[src/rtl/imem_load_ctrl.sv]
// imem_load_ctrl: boot loader / fetch controller owning the 64-word instruction memory ports.
//   Loader side : load_start_i, load_count_i, load_valid_i, load_data_i -> load_ready_o
//   Core side   : core_fetch_req_i, core_fetch_addr_i -> core_instr_o, core_instr_valid_o, core_stall_o
//   Memory side : mem_we_o, mem_waddr_o, mem_wdata_o, mem_raddr_o -> mem_rdata_i (combinational read)
//   Status      : load_done_o (program resident, core running), fetch_err_o (sticky misaligned fetch)
//   Option      : define IMEM_AUTOBOOT_EN to leave reset straight into RUN on the preloaded image.
module imem_load_ctrl #(
  parameter int          DEPTH     = 64,
  parameter int          AW        = 6,
  parameter logic [31:0] NOP_INSTR = 32'h0000_0013
) (
  input  logic          clk,
  input  logic          rst,
  input  logic          load_start_i,
  input  logic [6:0]    load_count_i,
  input  logic          load_valid_i,
  input  logic [31:0]   load_data_i,
  output logic          load_ready_o,
  input  logic          core_fetch_req_i,
  input  logic [31:0]   core_fetch_addr_i,
  output logic [31:0]   core_instr_o,
  output logic          core_instr_valid_o,
  output logic          core_stall_o,
  output logic          mem_we_o,
  output logic [AW-1:0] mem_waddr_o,
  output logic [31:0]   mem_wdata_o,
  output logic [AW-1:0] mem_raddr_o,
  input  logic [31:0]   mem_rdata_i,
  output logic          load_done_o,
  output logic          fetch_err_o
);
  typedef enum logic [1:0] {IDLE, LOAD, RUN} state_e;
`ifdef IMEM_AUTOBOOT_EN
  localparam state_e RST_STATE = RUN;
`else
  localparam state_e RST_STATE = IDLE;
`endif
  state_e        state_q, state_d;
  logic [AW:0]   cnt_q, cnt_d, tgt_q, tgt_d, clamp;
  logic          we_q, we_d, valid_q, valid_d, err_q, err_d, misaligned;
  logic [AW-1:0] waddr_q, waddr_d;
  logic [31:0]   wdata_q, wdata_d, instr_q, instr_d;
  logic          unused_addr;
  assign unused_addr        = ^core_fetch_addr_i[31:AW+2];
  assign clamp              = (32'(load_count_i) > DEPTH) ? (AW+1)'(DEPTH) : (AW+1)'(load_count_i);
  assign misaligned         = core_fetch_addr_i[1:0] != 2'b00;
  assign mem_raddr_o        = core_fetch_addr_i[AW+1:2];
  assign load_ready_o       = state_q == LOAD;
  assign core_stall_o       = state_q != RUN;
  assign load_done_o        = state_q == RUN;
  assign mem_we_o           = we_q;
  assign mem_waddr_o        = waddr_q;
  assign mem_wdata_o        = wdata_q;
  assign core_instr_o       = instr_q;
  assign core_instr_valid_o = valid_q;
  assign fetch_err_o        = err_q;
  always_comb begin
    state_d = state_q;
    cnt_d   = cnt_q;
    tgt_d   = tgt_q;
    we_d    = 1'b0;
    waddr_d = waddr_q;
    wdata_d = wdata_q;
    instr_d = instr_q;
    valid_d = 1'b0;
    err_d   = err_q;
    unique case (state_q)
      IDLE: if (load_start_i) begin
        tgt_d   = clamp;
        cnt_d   = '0;
        state_d = (clamp == '0) ? RUN : LOAD;
      end
      LOAD: if (load_valid_i) begin
        we_d    = 1'b1;
        waddr_d = cnt_q[AW-1:0];
        wdata_d = load_data_i;
        cnt_d   = cnt_q + 1'b1;
        if (cnt_q == tgt_q - 1'b1) begin
          state_d = RUN;
          cnt_d   = '0;
        end
      end
      RUN: if (load_start_i) begin
        // a fetch issued alongside load_start is dropped
        tgt_d   = clamp;
        cnt_d   = '0;
        state_d = (clamp == '0) ? RUN : LOAD;
      end else if (core_fetch_req_i) begin
        valid_d = 1'b1;
        instr_d = misaligned ? NOP_INSTR : mem_rdata_i;
        err_d   = err_q | misaligned;
      end
      default: state_d = RST_STATE;
    endcase
  end
  always_ff @(posedge clk or posedge rst) begin
    if (rst) begin
      state_q <= RST_STATE;
      cnt_q   <= '0;
      tgt_q   <= '0;
      we_q    <= 1'b0;
      waddr_q <= '0;
      wdata_q <= '0;
      instr_q <= '0;
      valid_q <= 1'b0;
      err_q   <= 1'b0;
    end else begin
      state_q <= state_d;
      cnt_q   <= cnt_d;
      tgt_q   <= tgt_d;
      we_q    <= we_d;
      waddr_q <= waddr_d;
      wdata_q <= wdata_d;
      instr_q <= instr_d;
      valid_q <= valid_d;
      err_q   <= err_d;
    end
  end
endmodule

[config.mk]
export PLATFORM = ihp-sg13g2
export DESIGN_NAME = imem_load_ctrl
export DESIGN_NICKNAME = d
export VERILOG_FILES = /design/src/rtl/imem_load_ctrl.sv
export SDC_FILE = /design/constraint.sdc
export NUM_CORES = 1
export LEC_CHECK = 0
export BUFFER_PORTS_ARGS = -buffer_cell sg13g2_buf_2
export CORE_MARGIN = 22
export CORE_UTILIZATION = 43
export DETAILED_ROUTE_END_ITERATION = 10
export PLACE_DENSITY_LB_ADDON = 0.3
export SYNTH_ARGS = -nofsm -noshare
export SYNTH_HDL_FRONTEND = slang
export SYNTH_SLANG_ARGS = --single-unit
[constraint.sdc]
create_clock -name clk -period 2.4 [get_ports clk]
set_clock_uncertainty 0.05 [all_clocks]
set_input_delay 0.72 -clock clk [delete_from_list [all_inputs] [get_ports clk]]
set_output_delay 0.72 -clock clk [all_outputs]
set_load 0.1 [all_outputs]
# Yosys cells after proc, flatten, opt, wreduce, memory -nomap -nowiden
# Index checks and enable logic that the tools add are counted.
# totals
ff_bits	89
in_bits	108
mem_bits_ro	0
mem_bits_rw	0
latch_bits	0
mem_count	0
# classes
n_div	0
eq_ne	7
mul	0
order_cmp	1
n_bitwise	2
n_mux	16
add_sub_neg	2
shift	0
reduce_logical	10
# op_table
cell	n
$mux W32	1
$mux W7	4
$pmux W7 S2	1
$reduce_and A3 Y1	3
$mux W2	4
$add A7 B1 Y7 const B	1
$eq A7 B7 Y1	1
$gt A7 B7 Y1 const B	1
$logic_not A7 Y1	1
$sub A7 B1 Y7 const B	1
$mux W1	5
$ne A2 B1 Y1 const B	2
$ne A2 B2 Y1 const B	2
$pmux W2 S2	1
$reduce_and A2 Y1	2
$reduce_bool A2 Y1	2
$eq A2 B1 Y1 const B	1
$eq A2 B2 Y1 const B	1
$logic_not A2 Y1	1
$reduce_or A2 Y1	1
$not A1 Y1	1
$or A1 B1 Y1	1

# Depth between registers and ports, before layout
# Gate-level depths: netlist of run 1.
# depth
word_depth	6
mapped_depth	7

# Worst setup path before layout of run 1
# OpenSTA, ideal clock, no wires.
# synth_timing
kind	register -> output
start	register state_q[0]
end	output port load_done_o
arrival_time_ns	1.319
slack_ns	0.311
stages_incl_launch_ff	4
path_buffers	0
required_ns	1.630
cell_sequence	dfrbpq_1 inv_1 nand2_1 inv_1
# synth_between
elab_chain_len	1
# synth_rtl
item	line	source
from (decl)	38	state_e state_q, state_d;
from (signal assigned)	108	state_q <= state_d;
$eq A2 B2 Y1	50	assign load_done_o = state_q == RUN;
to (decl)	29	output logic load_done_o,
# No other way between the ends.

# Worst setup path in the final report of run 1
# layout_timing
start	register state_q[0]
end	output port load_ready_o
# layout_between
elab_chain_len	1
# layout_rtl
item	line	source
$eq A2 B1 Y1	48	assign load_ready_o = state_q == LOAD;
to (decl)	18	output logic load_ready_o,
# No other way between the ends.

==> results of run 1 <==
## state kept, by name, summed over array words and instances (netlist names)
register	count
mem_we_o	1
cnt_q	7
tgt_q	7
state_q	2
mem_wdata_o	32
core_instr_valid_o	1
core_instr_o	32
mem_waddr_o	6
fetch_err_o	1
## cell usage after synthesis
cell / count
nor4_1: 1
buf_2: 1
a21oi_1: 1
or3_2: 1
mux2_1: 38
nor4_2: 1
a22oi_1: 1
a21o_1: 1
nand3_1: 33
and2_1: 2
nand2b_1: 7
o21ai_1: 51
or4_1: 1
buf_1: 22
nor3_1: 3
inv_1: 42
nand4_1: 7
nor2_1: 9
nand2_1: 18
a221oi_1: 1
nor2b_1: 6
or2_1: 2
a21oi_2: 1
xor2_1: 5
dfrbpq_1: 89
nand3b_1: 2
xnor2_1: 5
## per-layer routing
metal | GRT usage | up-vias | wire [µm]
Metal4 | 0 | 0 | 169
Metal5 | 0 | - | 0
Metal1 | - | 1638 | -
Metal2 | 0.182 | 1343 | 8450
Metal3 | 0.103 | 28 | 6250
## cells by family (layout without fill, tap and decap cells)
family / after synthesis / count (layout) / share of synthesized area
buf+inv: 65 / 265 / 0.0571
simple gates: 93 / 93 / 0.121
compound gates: 56 / 56 / 0.0754
xor+xnor: 10 / 10 / 0.0209
mux: 38 / 38 / 0.0991
flops: 89 / 89 / 0.627
## power breakdown
group          internal [W]  switching, W  total [W]
registers           0.00248      0.000171    0.00265
logic              0.000483       0.00139    0.00187
clock network      0.000511      0.000372   0.000884
## how the worst max path moves through the flow
stage                           start                     endpoint  cells after the start
2_1_floorplan  state_q[0]$_DFFE_PP0P_                  load_done_o                      3
3_3_place_gp             load_valid_i  mem_wdata_o[24]$_DFFE_PP0P_                      6
3_5_place_dp             load_valid_i  mem_wdata_o[24]$_DFFE_PP0P_                      6
4_1_cts        state_q[0]$_DFFE_PP0P_                 load_ready_o                      3
5_1_grt        state_q[0]$_DFFE_PP0P_                 load_ready_o                      3
6_report       state_q[0]$_DFFE_PP0P_                 load_ready_o                      3
## worst max-delay path, cell delays in order, from the launching register on
cell and delay, ns:
dfrbpq_1 0.20, inv_1 0.09, nor2_1 0.18, buf_2 0.28
## per-stage QoR
stage / cell area [µm²] / util
detailed placement: 8530 / 0.540
finish: 8960 / 0.567
CTS: 8960 / 0.567
global route: 8960 / 0.567
floorplan: 6960 / -
global placement: 8530 / 0.540
## area by class of cell
class / instances / area [µm²]
repair buffers: 199 / 1750
clock inverters: 7 / 38.1
inverters: 42 / 230
fillers: 877 / 6840
flip-flops and latches: 89 / 4360
clock buffers: 17 / 392
multi-input cells: 197 / 2200
==> metrics.cfg, run 1 <==
[place]
place_inst = 527
place_congestion = 0.552
port_buffers = 153
dpl.hpwl_mm = 12.2
dpl_worst_slack_ns = 0.520

[synth]
synthTopCellsByArea = dfrbpq_1 (63%), mux2_1 (9.9%), o21ai_1 (6.7%)
syn_area_per_cell_um2 = 19.8
synth_top_area_cell = dfrbpq_1
synth_cell_type_count = 27
synth-seq-cells = 89
synth_top_area_frac = 0.627
yosysWarningCount = 1
syn_nets = 459
seq_area_frac_synth = 0.627
synth_cells = 351
syn_area_mm2 = 0.00696

[critical_path]
critPathCaptureType = primary output
worstPathRequired_ns = 1.63
regToRegSetupSlack_ns = 0.91
criticalPathCategory = reg -> out
start_kind = register
cp.arrival_ns = 1.08
path_max_fanout = 5
worstReg2RegEnd = cnt_q[2]$_DFFE_PP0P_
timing.rr.start = tgt_q[0]$_DFFE_PP0P_
reg2reg_depth = 6

[power]
peakVddDrop_v = 0.00838
p_leak_nw = 482
power.density_mw_per_mm2 = 603
p_total_w = 0.00540

[layout]
areaGrowthSynthToFinish_pct = 28.9
drive_gt1_frac = 0.325
final_cell_mix = buf_2 (157), dfrbpq_1 (89), o21ai_1 (51)
antennaDiodeCount = 0
final_common_cell = buf_2
final_cells = 551
layout.nets = 654

[timing]
final-hold-violation-count = 0
hold_ws_ns = 0.240
finalCritPeriodShare = 0.769
drv_slew = 0
setup_viol = 0
worst_slack_ns = 0.554
rsz0062_at_grt = no
timing.final.crit_period_ns = 1.85
tns_ns = 0
worst_slew_pin_slew_ns = 0.430
drv_fanout = 1
maxSlewHeadroom = 0.829
max_freq_ghz = 0.542

[cts]
clk_latency_ns = 0.33
cts_num_sinks = 89
postCtsResizedCells = 0
cts_inserted_buffers = 17
cts_tree = done
cts_hold_buf = 0
clockBufferDepth = 2
cts.clk_slew.worst_paths_ns = 0.04
cts-root-buf = buf_4
postCtsSetupRepairBufs = 0
h-tree-depth = 4

[floorplan]
die_y_um = 171
die_x_um = 171
core_mm2 = 0.0158
pin_count = 190
rows = 33
tap_cells = 0
initial_utilization = 0.440
die_area_mm2 = 0.0293

[global_routing]
grt_overflow = 0
grt_use_total = 0.0689
grt_pass1_vias = 3240
grt_first_pass_wirelength_mm = 22.1
antenna_found_initial = 0
grt_max_degree = 17

[detailed_routing]
viasPerCell = 5.46
wl_per_cell_um = 27.0
totalWireLength_mm = 14.9
vias = 3009
drc = 0
drtIter0Drc = 103
dr.pass1.iters = 4
ant_nets = 0

[outcome]
violations = fanout limit
outcome = complete, but fails checks

[min_path]
min-delay-start = fetch_err_o$_DFFE_PP0P_
min_to = fetch_err_o$_DFFE_PP0P_
min_path_cells = 1
min_path_type = reg -> reg

[job]
maxCapViolCount = 0

Note: power is estimated with default switching activity, not from simulation.
==> inputs of run 2 (changes only) <==
--- a/config.mk
+++ b/config.mk
@@ -7,7 +7,7 @@
 export LEC_CHECK = 0
 export BUFFER_PORTS_ARGS = -buffer_cell sg13g2_buf_2
 export CORE_MARGIN = 22
-export CORE_UTILIZATION = 43
+export CORE_UTILIZATION = 48
 export DETAILED_ROUTE_END_ITERATION = 10
 export PLACE_DENSITY_LB_ADDON = 0.3
 export SYNTH_ARGS = -nofsm -noshare
==> constraint.sdc (replaced) <==
create_clock -name clk -period 1.9 [get_ports clk]
set_clock_uncertainty 0.05 [all_clocks]
set_input_delay 0.57 -clock clk [delete_from_list [all_inputs] [get_ports clk]]
set_output_delay 0.57 -clock clk [all_outputs]
set_load 0.1 [all_outputs]
==> run 2 against run 1 <==
The flow still finishes with violations (fanout limit). Worst setup slack got worse by 0.37 ns. Combinational power rose by 27%. Cell area rose by 0.89%. Non-clock buffer count rose by 3. Die area fell by 7.8%. Sequential cell count did not move. Critical path type unchanged.
==> metrics.cfg, run 2 (same netlist as run 1, synthesis figures left out) <==
[outcome]
outcome = complete, but fails checks
violations = fanout limit

[timing]
tns_ns = 0
maxSlewHeadroom = 0.838
drv_fanout = 1
timing.final.crit_period_ns = 1.71
max_freq_ghz = 0.583
drv_slew = 0
hold_ws_ns = 0.238
finalCritPeriodShare = 0.903
worst_slew_pin_slew_ns = 0.405
rsz0062_at_grt = no
final-hold-violation-count = 0
worst_slack_ns = 0.185
setup_viol = 0

[job]
maxCapViolCount = 0

[layout]
antennaDiodeCount = 0
finalInstanceArea_mm2 = 0.00904
areaGrowthSynthToFinish_pct = 30.0
layout.nets = 657
final_common_cell = buf_2
fin_util = 0.643
final_cell_mix = buf_2 (161), dfrbpq_1 (89), o21ai_1 (51)
fill_cells = 684
drive_gt1_frac = 0.338

[floorplan]
die_area_mm2 = 0.0270
tap_cells = 0
pin_count = 190
die_x_um = 164
die_y_um = 164
initial_utilization = 0.495
rows = 31
core_mm2 = 0.0141

[critical_path]
cp.arrival_ns = 1.09
path_max_fanout = 5
criticalPathCategory = reg -> out
path_cells = inv_1 > nor2_1 > buf_2
start_kind = register
max_stage_delay_ns = 0.28
worstPathRequired_ns = 1.28
slowest_stage = buf_2
critPathCaptureType = primary output

[place]
port_buffers = 153
dpl.hpwl_mm = 12.3
placed_cell_area_mm2 = 0.00861
dpl_worst_slack_ns = 0.273
place_congestion = 0.557

[cts]
cts.clk_slew.worst_paths_ns = 0.04
clk_latency_ns = 0.33
cts_hold_buf = 0
postCtsSetupRepairBufs = 0
cts_num_sinks = 89
cts-root-buf = buf_4
cts_tree = done
clockBufferDepth = 2
h-tree-depth = 4
cts_inserted_buffers = 17
postCtsResizedCells = 0

[global_routing]
antenna_found_initial = 0
grt_use_total = 0.0743
grt_max_degree = 17
grt_overflow = 0
grt_first_pass_wirelength_mm = 21.9
grt_pass1_vias = 3196

[detailed_routing]
wl_metal4_um = 223
viasPerCell = 5.50
wirelength_metal2_mm = 8.13
wl_per_cell_um = 26.9
vias = 3046
drc = 0
wl_metal3_mm = 6.52
totalWireLength_mm = 14.9
ant_nets = 0
dr.pass1.iters = 4
drtIter0Drc = 122

[power]
p_leak_nw = 379
power.density_mw_per_mm2 = 756
peakVddDrop_v = 0.00789

[min_path]
min_path_type = reg -> reg

[run 2: cell count changes in the layout (fill, tap and decap cells not counted)]
| cell | previous run | this run |
|---|---|---|
| buf_8 | 17 | 20 |
| inv_2 | 1 | 2 |
| buf_1 | 41 | 37 |
| buf_2 | 157 | 161 |
| inv_1 | 48 | 47 |
[run 2: final cells by class]
type	instances	area (µm²)	area share
inverter	42	232	0.0257
clock buffer	17	392	0.0433
timing repair buffer	202	1820	0.202
sequential	89	4360	0.482
multi-input combinational	197	2200	0.243
clock inverter	7	38.1	0.00421
[run 2: worst max-delay path, delay by kind of cell (launching register included)]
| family | cells | cell delay [ns] |
|---|---|---|
| buffers and inverters | 2 | 0.37 |
| DFF | 1 | 0.21 |
| and+or+nand+nor | 1 | 0.18 |
[run 2: metal layers]
| layer | part of all wire | GRT usage | up-vias |
|---|---|---|---|
| Metal5 | 0 | 0 | - |
| Metal4 | 0.015 | 0.000516 | 0 |
| Metal3 | 0.44 | 0.116 | 41 |
| Metal2 | 0.55 | 0.189 | 1355 |
| Metal1 | - | - | 1650 |
[run 2: where the power goes]
group	switching (W)	total, W	internal, W
combinational	0.00176	0.00237	0.000615
sequential	0.000221	0.00335	0.00313
clock	0.000462	0.00111	0.000646
[run 2: final timing paths]
check                                              end  cells after the start  slack [ns]                        from
max reg2reg                       cnt_q[2]$_DFFE_PP0P_                      6        0.35        cnt_q[3]$_DFFE_PP0P_
min in group asynchronous  mem_wdata_o[22]$_DFFE_PP0P_                      2        0.42                         rst
min reg2reg                 mem_waddr_o[0]$_DFFE_PP0P_                      2        0.24  mem_waddr_o[0]$_DFFE_PP0P_
max                                       load_ready_o                      3        0.19      state_q[0]$_DFFE_PP0P_
min                         mem_waddr_o[0]$_DFFE_PP0P_                      2        0.24  mem_waddr_o[0]$_DFFE_PP0P_
max in group asynchronous      fetch_err_o$_DFFE_PP0P_                      4        0.84                         rst
[run 2: through the flow]
step / total power, W / std cells
final: 0.00683 / 554
after global routing: 0.00707 / 554
after CTS: 0.00689 / 554
after detailed placement: 0.00577 / 530
after global placement: 0.00572 / 530
after floorplan: 0.00524 / 351
==> inputs of run 3 (changes only) <==
--- a/config.mk
+++ b/config.mk
@@ -10,6 +10,7 @@
 export CORE_UTILIZATION = 48
 export DETAILED_ROUTE_END_ITERATION = 10
 export PLACE_DENSITY_LB_ADDON = 0.3
+export RECOVER_POWER = 25
 export SYNTH_ARGS = -nofsm -noshare
 export SYNTH_HDL_FRONTEND = slang
 export SYNTH_SLANG_ARGS = --single-unit
==> run 3 against run 2 <==
Utilization fell by 0.077 points. Highest routed layer unchanged. Worst setup slack better by 0.0068 ns. Final cell count unchanged. The flow still finishes with violations (fanout limit). Count of clock-buffer cells in the layout unchanged. Sequential cell count is the same. Critical endpoint unchanged. Largest cell class unchanged.
==> metrics.cfg, run 3 (same netlist as run 1, synthesis figures left out) <==
[layout]
layout.nets = 657
fill_cells = 685
areaGrowthSynthToFinish_pct = 29.9
drive_gt1_frac = 0.327
fin_util = 0.642
antennaDiodeCount = 0
final_common_cell = buf_2
final_cell_mix = buf_2 (156), dfrbpq_1 (89), o21ai_1 (51)

[place]
dpl_worst_slack_ns = 0.273
dpl.hpwl_mm = 12.3
place_congestion = 0.557
port_buffers = 153

[critical_path]
worstPathRequired_ns = 1.28
cp.arrival_ns = 1.09
criticalPathCategory = reg -> out
path_max_fanout = 5
critPathCaptureType = primary output
start_kind = register

[detailed_routing]
wl_metal3_mm = 6.52
ant_nets = 0
wl_per_cell_um = 26.8
vias = 3050
wl_metal4_um = 223
dr.pass1.iters = 4
drc = 0
drtIter0Drc = 128
totalWireLength_mm = 14.9
viasPerCell = 5.51
wirelength_metal2_mm = 8.13

[timing]
max_freq_ghz = 0.585
finalCritPeriodShare = 0.899
hold_ws_ns = 0.238
final-hold-violation-count = 0
worst_slew_pin_slew_ns = 0.404
drv_fanout = 1
timing.final.crit_period_ns = 1.71
worst_slack_ns = 0.192
maxSlewHeadroom = 0.839
setup_viol = 0
drv_slew = 0
rsz0062_at_grt = no
tns_ns = 0

[cts]
clockBufferDepth = 2
h-tree-depth = 4
cts.clk_slew.worst_paths_ns = 0.04
cts_tree = done
cts_inserted_buffers = 17
cts_num_sinks = 89
postCtsSetupRepairBufs = 0
cts-root-buf = buf_4
cts_hold_buf = 0
postCtsResizedCells = 0
clk_latency_ns = 0.33

[floorplan]
initial_utilization = 0.495
pin_count = 190
tap_cells = 0
core_mm2 = 0.0141
rows = 31
die_area_mm2 = 0.0270
die_x_um = 164
die_y_um = 164

[global_routing]
grt_pass1_vias = 3196
antenna_found_initial = 0
grt_max_degree = 17
grt_overflow = 0
grt_use_total = 0.0743
grt_first_pass_wirelength_mm = 21.9

[power]
power.density_mw_per_mm2 = 756
p_leak_nw = 379
peakVddDrop_v = 0.00789
p_total_w = 0.00683

[job]
maxCapViolCount = 0

[outcome]
violations = fanout limit
outcome = complete, but fails checks

[min_path]
min_path_type = reg -> reg

==> run 3: cell types whose count changed in the layout (fill, tap and decap cells not counted) <==
cell / delta
buf_1: +5
buf_2: -5
inv_1: +1
inv_2: -1
==> run 3: worst max-delay path, cell delays in order (launching register included) <==
cell,delay (ns)
dfrbpq_1,0.21
inv_1,0.09
nor2_1,0.18
buf_2,0.28
==> run 3: power by group <==
part,switching [W],internal [W]
logic,0.00176,0.000613
registers,0.000221,0.00313
clock network,0.000462,0.000646
==> run 3: final timing paths <==
kind / start / endpoint / slack, ns / cells past startpoint
setup reg to reg: cnt_q[3]$_DFFE_PP0P_ / cnt_q[2]$_DFFE_PP0P_ / 0.35 / 6
max in group asynchronous: rst / fetch_err_o$_DFFE_PP0P_ / 0.79 / 4
min in group asynchronous: rst / mem_wdata_o[22]$_DFFE_PP0P_ / 0.47 / 2
hold reg to reg: mem_waddr_o[0]$_DFFE_PP0P_ / mem_waddr_o[0]$_DFFE_PP0P_ / 0.24 / 2
setup / recovery: state_q[0]$_DFFE_PP0P_ / load_ready_o / 0.19 / 3
hold / removal: mem_waddr_o[0]$_DFFE_PP0P_ / mem_waddr_o[0]$_DFFE_PP0P_ / 0.24 / 2
==> run 3: per-stage QoR <==
stage | cells | instance area [µm²]
5_1_grt | 554 | 9030
3_5_place_dp | 530 | 8610
6_report | 554 | 9030
2_1_floorplan | 351 | 6960
4_1_cts | 554 | 9040
3_3_place_gp | 530 | 8610
==> run 3: cell type report <==
cell class | count | area [µm²] | share of cell area
multi-input cells | 197 | 2200 | 0.243
flip-flops and latches | 89 | 4360 | 0.483
clock inverters | 7 | 38.1 | 0.00422
clock buffers | 17 | 392 | 0.0434
repair buffers | 202 | 1810 | 0.201
inverters | 42 | 230 | 0.0255
==> run 3: routing by layer <==
layer | vias up | part of all wire | track usage
Metal1 | 1651 | - | -
Metal2 | 1358 | 0.55 | 0.189
Metal3 | 41 | 0.44 | 0.116
Metal4 | 0 | 0.015 | 0.000516
Metal5 | - | 0 | 0
